### config.mk
export PLATFORM = asap7
export DESIGN_NAME = muldiv_seq
export DESIGN_NICKNAME = d
export VERILOG_FILES = /design/src/rtl/muldiv_seq.sv
export SDC_FILE = /design/constraint.sdc
export NUM_CORES = 1
export LEC_CHECK = 0
export BUFFER_PORTS_ARGS = -buffer_cell BUFx2_ASAP7_75t_R
export CAP_MARGIN = 30
export CORE_ASPECT_RATIO = 1.25
export CORE_MARGIN = 1.5
export CORE_UTILIZATION = 30
export CORNER = TC
export DETAILED_ROUTE_END_ITERATION = 8
export GPL_TIMING_DRIVEN = 0
export PLACE_DENSITY_LB_ADDON = 0.08
export SLEW_MARGIN = 20
export SYNTH_ARGS = -nofsm -noshare
export SYNTH_HDL_FRONTEND = slang
export SYNTH_SLANG_ARGS = --single-unit
### constraint.sdc
# times in ps, capacitances in fF
create_clock -name i_clk -period 2270 [get_ports i_clk]
set_input_delay 113.5 -clock i_clk [delete_from_list [all_inputs] [get_ports i_clk]]
set_output_delay 113.5 -clock i_clk [all_outputs]
set_load 1 [all_outputs]
### src/rtl/muldiv_seq.sv
// Iterative RV32M multiply/divide sequencer: one shared 33-bit adder runs 32
// shift-add or restoring shift-subtract steps, then a sign-fix step.
module muldiv_seq #(
  parameter int XLEN       = 32,
  parameter bit EARLY_ZERO = 1'b0
) (
  input  logic            i_clk,
  input  logic            i_rst_n,
  input  logic            i_valid,
  output logic            o_ready,
  input  logic [2:0]      i_funct3,
  input  logic [XLEN-1:0] i_op1,
  input  logic [XLEN-1:0] i_op2,
  input  logic            i_kill,
  output logic            o_valid,
  input  logic            i_ready,
  output logic [XLEN-1:0] o_result,
  output logic            o_busy
);

  typedef enum logic [2:0] {S_IDLE, S_PREP, S_ITER, S_FIX, S_DONE} state_t;

  state_t            state;
  logic [2:0]        f3_q;
  logic [XLEN-1:0]   op1_q, op2_q;
  logic [XLEN-1:0]   hi, lo, addend;
  logic [4:0]        cnt;
  logic              neg, dz, ovf;
  logic              valid_q, ready_q, busy_q;
  logic [XLEN-1:0]   result_q;

  logic              is_div, is_rem, s1, s2, sign_sel;
  logic [XLEN-1:0]   mag1, mag2;
  logic [XLEN:0]     add_a, add_b, add_sum;
  logic [2*XLEN-1:0] prod_n;
  logic [XLEN-1:0]   quo_n, rem_n, fix_res;

  assign is_div = f3_q[2];
  assign is_rem = f3_q[2] & f3_q[1];

  // Operand signedness and magnitudes, used in PREP only
  always_comb begin
    s1       = op1_q[XLEN-1] & (f3_q == 3'b001 || f3_q == 3'b010 ||
                                f3_q == 3'b100 || f3_q == 3'b110);
    s2       = op2_q[XLEN-1] & (f3_q == 3'b001 || f3_q == 3'b100 ||
                                f3_q == 3'b110);
    mag1     = s1 ? (~op1_q + 1'b1) : op1_q;
    mag2     = s2 ? (~op2_q + 1'b1) : op2_q;
    sign_sel = is_rem ? s1 : (s1 ^ s2);
  end

  // Shared adder: add for multiply, subtract (invert + carry-in) for divide
  always_comb begin
    add_a   = is_div ? {hi, lo[XLEN-1]} : {1'b0, hi};
    add_b   = is_div ? ~{1'b0, addend} : (lo[0] ? {1'b0, addend} : '0);
    add_sum = add_a + add_b + {{XLEN{1'b0}}, is_div};
  end

  always_comb begin
    prod_n  = neg ? (~{hi, lo} + 1'b1) : {hi, lo};
    quo_n   = neg ? (~lo + 1'b1) : lo;
    rem_n   = neg ? (~hi + 1'b1) : hi;
    fix_res = '0;
    if (!is_div)
      fix_res = (f3_q == 3'b000) ? prod_n[XLEN-1:0] : prod_n[2*XLEN-1:XLEN];
    else if (dz)
      fix_res = is_rem ? op1_q : '1;
    else if (ovf)
      fix_res = is_rem ? '0 : {1'b1, {(XLEN-1){1'b0}}};
    else
      fix_res = is_rem ? rem_n : quo_n;
  end

  always_ff @(posedge i_clk or negedge i_rst_n) begin
    if (!i_rst_n) begin
      state    <= S_IDLE;
      f3_q     <= '0;
      op1_q    <= '0;
      op2_q    <= '0;
      hi       <= '0;
      lo       <= '0;
      addend   <= '0;
      cnt      <= '0;
      neg      <= 1'b0;
      dz       <= 1'b0;
      ovf      <= 1'b0;
      valid_q  <= 1'b0;
      ready_q  <= 1'b1;
      busy_q   <= 1'b0;
      result_q <= '0;
    end else if (i_kill && state != S_IDLE) begin
      state   <= S_IDLE;
      valid_q <= 1'b0;
      ready_q <= 1'b1;
      busy_q  <= 1'b0;
    end else begin
      case (state)
        S_IDLE: if (i_valid) begin
          f3_q    <= i_funct3;
          op1_q   <= i_op1;
          op2_q   <= i_op2;
          ready_q <= 1'b0;
          busy_q  <= 1'b1;
          state   <= S_PREP;
        end
        S_PREP: begin
          hi     <= '0;
          lo     <= is_div ? mag1 : mag2;
          addend <= is_div ? mag2 : mag1;
          neg    <= sign_sel;
          dz     <= is_div && (op2_q == '0);
          ovf    <= is_div && !f3_q[0] && (op1_q == {1'b1, {(XLEN-1){1'b0}}}) &&
                    (op2_q == '1);
          cnt    <= 5'd31;
          state  <= (EARLY_ZERO && is_div && op2_q == '0) ? S_FIX : S_ITER;
        end
        S_ITER: begin
          if (!is_div) begin
            hi <= add_sum[XLEN:1];
            lo <= {add_sum[0], lo[XLEN-1:1]};
          end else if (!add_sum[XLEN]) begin
            hi <= add_sum[XLEN-1:0];
            lo <= {lo[XLEN-2:0], 1'b1};
          end else begin
            hi <= add_a[XLEN-1:0];
            lo <= {lo[XLEN-2:0], 1'b0};
          end
          cnt <= cnt - 5'd1;
          if (cnt == 5'd0) state <= S_FIX;
        end
        S_FIX: begin
          result_q <= fix_res;
          valid_q  <= 1'b1;
          state    <= S_DONE;
        end
        S_DONE: if (i_ready) begin
          valid_q <= 1'b0;
          ready_q <= 1'b1;
          busy_q  <= 1'b0;
          state   <= S_IDLE;
        end
        default: state <= S_IDLE;
      endcase
    end
  end

  assign o_ready  = ready_q;
  assign o_valid  = valid_q;
  assign o_busy   = busy_q;
  assign o_result = result_q;

endmodule

==> impl_metrics.csv, run 1 <==
group,metric,value,unit
logic_synthesis,synth_seq_area_share,0.2651,
sta,slew_viol_final,0,
clock_network,postCtsSetupBuffers,0,
sta,setup_tns,0,ps
sta,hold_viol,0,
critical_path,r2r_start,"f3_q[2]",
sta,worstMarginPinSlew,204.0,ps
sta,fmax,0.8753,GHz
sta,grt_setup_unrepaired,"no",
clock_network,cts_buffers,15,
run_status,status,"complete, no violations",
sta,clock_skew,8.185,ps
detailed_routing,post_drt_wl_per_cell,4.069,um
clock_network,clock_path_buffers,3,
sta,period_share,0.5033,
critical_path,r2r_end,"hi[6]",
sta,period_needed,1142,ps
clock_network,cts.sinks,209,
floorplanning,initial_core_util,0.3020,
placed_design,gp_congestion,0.6655,
cells_and_area,drive_gt1_frac,0.3748,
clock_network,cts_hold_buf,0,
critical_path,cp-end-kind,"flip-flop",
cells_and_area,nNetsFinal,2783,
power_and_ir_drop,power.share.sequential,0.168,
detailed_routing,ant_nets,0,
floorplanning,coreArea,989.4,sq um
logic_synthesis,synth_area,298.8,sq um
power_and_ir_drop,p_clk_frac,0.066,
critical_path,arrival,1210,ps
power_and_ir_drop,intPower,0.7309,mW
critical_path,criticalPathCategory,"reg -> reg",
floorplanning,core.rowCount,130,
hold_path,min_path_type,"in -> async",
clock_network,clk_latency,90,ps
power_and_ir_drop,ir_worst_vdd,0.8209,mV
global_routing,grt_use_total,0.1191,
detailed_routing,dr.pass1.iters,4,
clock_network,root_buffer,"BUFx8",
detailed_routing,drcViolationCount,0,
sta,relSlewSlack,0.3625,
logic_synthesis,ys_ff_latch,209,
detailed_routing,wl,12.38,mm
floorplanning,die_h,38.29,um
logic_synthesis,ys_types,49,
global_routing,grt_overflow,0,
logic_synthesis,avgSynthCellArea,0.1258,sq um
clock_network,clk_pin_slew,16,ps
cells_and_area,fin_util,0.3358,
detailed_routing,viasPerCell,8.612,
placed_design,port_buffers,105,
critical_path,reg2reg_slack,1128,ps
placed_design,hpwl,9.846,mm
global_routing,grt_pass1_wl,16.56,mm
cells_and_area,area_delta_synth_final,11.19,%
logic_synthesis,synthArstFlopShare,1.000,
critical_path,start_kind,"flip-flop",
logic_synthesis,yosysWarnings,1,
critical_path,cp_max_fo,10,
power_and_ir_drop,p_leak,239.0,nW
cells_and_area,final_area,332.3,sq um
sta,worst_hold_slack,27.49,ps
placed_design,placed_area,326.5,sq um
power_and_ir_drop,p_per_area,4282,nW/um^2
job,cap_viol_max_count,0,
power_and_ir_drop,switchingPower,0.6917,mW
clock_network,cts_tree,"built",
global_routing,grt_max_degree,67,
sta,setup_viol,0,
floorplanning,dieArea,1196,sq um
critical_path,cp_data_required_time,2338,ps
critical_path,r2r_cells,24,
power_and_ir_drop,power.share.switching,0.4861,
floorplanning,ios,107,
power_and_ir_drop,totalPowerFinal,1.423,mW
floorplanning,die_width,31.23,um
logic_synthesis,synth_cells,2376,
power_and_ir_drop,power_frac_comb,0.766,
detailed_routing,num_vias,26197,
global_routing,grt_pass1_vias,22167,
clock_network,cts_resized,0,
detailed_routing,drtIter0Drc,654,
logic_synthesis,ys.flop_type,"DFFASRHQNx1",
clock_network,htreeDepth,1,
cells_and_area,n_antenna_cell,0,
-- cell type report --
class	instances	area, sq um
Tie cell	209	9.142
Tap cell	326	9.506
Clock inverter	5	0.6998
Timing Repair Buffer	108	9.069
Inverter	168	7.392
Multi-Input combinational cell	1787	196.0
Fill cell	5069	657.1
Clock buffer	19	5.074
Buffer	211	16.11
Sequential cell	209	79.23
-- power by group through the flow --
| stage | sequential, mW | clock (mW) | combinational [mW] |
|---|---|---|---|
| final | 0.240 | 0.0940 | 1.09 |
| after global routing | 0.243 | 0.0990 | 1.12 |
| after CTS | 0.239 | 0.0955 | 1.08 |
| after detailed placement | 0.241 | 0 | 1.08 |
| after global placement | 0.242 | 0 | 1.07 |
| after floorplan | 0.226 | 0 | 0.869 |
-- stage by stage --
step	setup WS, ps	std cells
floorplan	1404	2584
detailed placement	1150	3018
finish	1128	3042
global route	1119	3042
global placement	1146	3015
CTS	1148	3042
-- per-layer routing --
metal	track usage	routed length (um)	up-vias
M7	0.003581	43	-
M6	0.0002082	2	8
M5	0.02576	391	8
M4	0.02355	915	217
M3	0.2704	6588	1764
M2	0.2500	4436	15309
M1	-	-	8891
-- state kept, by name (all words and copies together) (netlist names), 3 cells and up --
name      cells
hi           32
cnt           5
o_result     32
op1_q        32
op2_q        32
state         3
lo           32
addend       32
f3_q          3
-- layout by cell type (no fill, tap or decap), types with 13 or more instances in the layout --
cell / netlist / final
OA211x2: 87 / 87
NOR2x1: 191 / 191
OR3x1: 59 / 59
BUFx2: 191 / 295
OAI21x1: 45 / 45
AOI21x1: 38 / 38
AO32x1: 36 / 36
AND4x1: 29 / 29
NAND2x1: 119 / 119
TIEHIx1: 1 / 209
OR2x2: 65 / 65
AND3x1: 91 / 91
AND2x2: 124 / 124
AND5x1: 13 / 13
OA22x2: 31 / 31
OA222x2: 14 / 14
OA21x2: 108 / 108
DFFASRHQNx1: 209 / 209
INVx1: 166 / 166
AOI211x1: 28 / 28
XNOR2x2: 151 / 151
AO221x1: 61 / 61
OAI22x1: 19 / 19
AO21x1: 325 / 325
XOR2x2: 31 / 31
OR4x1: 23 / 23
MAJx2: 29 / 29
-- worst max path at each step --
stage / start / depth (start not counted) / endpoint / slack, ps
CTS: f3_q[2] / 24 / hi[6] / 1148
detailed placement: f3_q[2] / 24 / hi[6] / 1150
floorplan: f3_q[2] / 24 / hi[16] / 1404
global placement: f3_q[2] / 24 / hi[12] / 1146
global route: f3_q[2] / 24 / hi[6] / 1119
finish: f3_q[2] / 24 / hi[6] / 1128
-- synth_stat cells (all sizes together) (8+ instances only) --
master,instances,share of area
NOR2,192,0.056
DFFASRHQN,209,0.27
OA22,31,0.015
OA21,108,0.037
OR3,59,0.017
OAI22,19,0.0093
OR5,10,0.0039
MAJ,29,0.013
AOI221,9,0.0061
INV,168,0.025
NAND2,119,0.035
AO21,325,0.095
AOI211,28,0.016
AND4,29,0.0099
AO32,36,0.014
OR4,23,0.0079
OA31,8,0.0059
AND3,92,0.027
AO222,11,0.0064
AOI21,38,0.015
BUF,211,0.054
XOR2,31,0.017
AND2,126,0.037
OR2,65,0.019
OA211,87,0.034
OAI21,45,0.018
AOI22,10,0.0049
AND5,15,0.0070
OA222,14,0.0082
AO221,61,0.030
XNOR2,152,0.082
-- cells by family (layout without fill, tap and decap cells) --
family,after synthesis,in the layout,synth area share
simple gates,732,732,0.2219
other cells,1,209,0.0001464
flops,209,209,0.2651
fa+ha+maj,31,31,0.01410
compound gates,841,841,0.3218
xor+xnor,183,183,0.09827
buf+inv,379,511,0.07865
-- critical path, cell delays in order, from the launching register on --
cell and delay [ps]:
DFFASRHQNx1 80, BUFx6f 35, BUFx3 37, BUFx6f 31, BUFx2 40, BUFx2 50
BUFx2 53, BUFx2 52, BUFx2 46, BUFx2 57, AND3x1 34, AO21x1 26
FAx1 39, INVx1 32, FAx1 42, AO31x2 38, AO221x1 40, OA21x2 41
OA21x2 40, OA31x2 45, XNOR2x1 46, NOR2x2 57, BUFx2 56, AO221x1 45
OAI21x1 11
Power figures use the tool's default switching activity.
==> run 2: changes to the inputs <==
==> constraint.sdc (replaced) <==
# times in ps, capacitances in fF
create_clock -name i_clk -period 1074 [get_ports i_clk]
set_input_delay 53.7 -clock i_clk [delete_from_list [all_inputs] [get_ports i_clk]]
set_output_delay 53.7 -clock i_clk [all_outputs]
set_load 1 [all_outputs]
==> impl_metrics.csv, run 2 (same netlist as run 1, synthesis figures left out) <==
group,metric,value,unit
floorplanning,ios,107,
sta,slew_viol_final,0,
sta,worstMarginPinSlew,229.1,ps
job,cap_viol_max_count,0,
cells_and_area,nNetsFinal,2921,
floorplanning,die_h,38.29,um
placed_design,port_buffers,105,
global_routing,grt_use_total,0.1194,
critical_path,start_kind,"flip-flop",
cells_and_area,final_cell_mix,"BUFx2, AO21x1, DFFASRHQNx1, TIEHIx1, NOR2x1",
clock_network,clk_latency,90,ps
detailed_routing,ant_nets,0,
floorplanning,die_width,31.23,um
sta,setup_viol,0,
floorplanning,coreArea,989.4,sq um
cells_and_area,fin_util,0.3461,
sta,period_needed,1051,ps
clock_network,htreeDepth,1,
hold_path,min_path_type,"in -> reg",
floorplanning,core.rowCount,130,
run_status,status,"complete, no violations",
sta,grt_setup_unrepaired,"no",
detailed_routing,drtIter0Drc,685,
critical_path,criticalPathCategory,"reg -> reg",
sta,setup_tns,0,ps
sta,clock_skew,8.325,ps
placed_design,post-place-ws,-46.22,ps
critical_path,cp_data_required_time,1143,ps
placed_design,hpwl,9.846,mm
cells_and_area,drive_gt1_frac,0.4050,
clock_network,cts_buffers,15,
critical_path,cp-end-kind,"flip-flop",
detailed_routing,num_vias,26780,
global_routing,grt_overflow,0,
cells_and_area,n_antenna_cell,0,
sta,hold_viol,0,
detailed_routing,post_drt_wl_per_cell,3.889,um
floorplanning,dieArea,1196,sq um
placed_design,placed_cells,3018,
critical_path,cp_max_fo,19,
floorplanning,initial_core_util,0.3020,
cells_and_area,final_common_cell,"BUFx2",
clock_network,cts.sinks,209,
clock_network,clock_path_buffers,3,
sta,fmax,0.9514,GHz
sta,period_share,0.9787,
power_and_ir_drop,p_leak,248.6,nW
detailed_routing,wl,12.37,mm
cells_and_area,post_layout_nonfiller_instances,3180,
cells_and_area,area_delta_synth_final,14.58,%
sta,relSlewSlack,0.2842,
clock_network,clk_pin_slew,17,ps
global_routing,grt_pass1_wl,16.67,mm
power_and_ir_drop,p_per_area,8805,nW/um^2
global_routing,grt_pass1_vias,22836,
clock_network,root_buffer,"BUFx8",
detailed_routing,drcViolationCount,0,
critical_path,arrival,1120,ps
detailed_routing,viasPerCell,8.421,
placed_design,gp_congestion,0.6655,
clock_network,cts_tree,"built",
detailed_routing,dr.pass1.iters,5,
sta,setup_ws,22.89,ps
global_routing,grt_max_degree,67,
power_and_ir_drop,ir_worst_vdd,1.526,mV
## run 2: cell types whose count changed in the layout (fill, tap and decap cells not counted)
cell / delta
BUFx2: +135
BUFx3: +2
BUFx4: +1
## run 2: per-stage QoR
| step | total power, mW | hold WS, ps | cell area [sq um] |
|---|---|---|---|
| 2_1_floorplan | 2.313 | 27.03 | 307.9 |
| 3_3_place_gp | 2.782 | 58.16 | 325.1 |
| 3_5_place_dp | 2.784 | 58.57 | 326.5 |
| 4_1_cts | 2.998 | 5.987 | 342.5 |
| 5_1_grt | 3.100 | 7.268 | 342.4 |
| 6_report | 3.015 | 11.07 | 342.4 |
## run 2: worst max-delay path, cell delays in order, from the launching register on
cell and delay [ps]:
DFFASRHQNx1 80, BUFx6f 35, BUFx3 36, BUFx6f 31, BUFx2 40, BUFx2 63, BUFx2 65, BUFx4 59
AND3x1 32, AO21x1 26, FAx1 39, INVx1 32, FAx1 42, AO31x2 38, AO221x1 40, OA21x2 41
OA21x2 40, OA31x2 45, XNOR2x1 45, NOR2x2 39, BUFx2 50, AO221x1 45, OAI21x1 11
## run 2: cell type report
class,count,area [sq um]
clock buffer,19,5.074
tap,326,9.506
buffer,208,15.92
timing repair buffer,249,19.38
sequential,209,79.23
inverter,168,7.392
tie,209,9.142
clock inverter,5,0.6998
multi-input combinational,1787,196.0
fill,5109,647.0
## run 2: layer usage
metal	up-vias	GRT usage	wire length, um
M5	8	0.02570	396
M7	-	0.003581	43
M2	15586	0.2521	4431
M4	221	0.02079	897
M3	1792	0.2722	6596
M6	6	0.0002082	3
M1	9167	-	-
## run 2: report_power, final
part	switching (mW)	total, mW	internal (mW)
combinational	1.23	2.31	1.08
sequential	0.133	0.506	0.372
clock	0.0974	0.199	0.101
total	1.46	3.01	1.55
## run 2: worst paths after layout
path                               from           end  slack [ps]  cells after the start
max in group asynchronous       i_rst_n      op2_q[4]         913                      5
hold reg to reg            o_result[20]  o_result[20]          58                      1
setup / recovery                f3_q[2]         hi[6]          23                     22
setup reg to reg                f3_q[2]         hi[6]          23                     22
min in group asynchronous       i_rst_n  o_result[17]          21                      4
hold / removal                   i_kill       o_ready          11                      3
## run 2: what timing repair did
| item | CTS | global route |
|---|---|---|
| endpoints found under the hold margin | 103 | 0 |
| gates resized for setup | 0 | 2 |
| setup buffers | 2 | 0 |
| setup endpoints to repair | 30 | 28 |
| pin swaps | 1 | 0 |
| hold buffers | 139 | 0 |
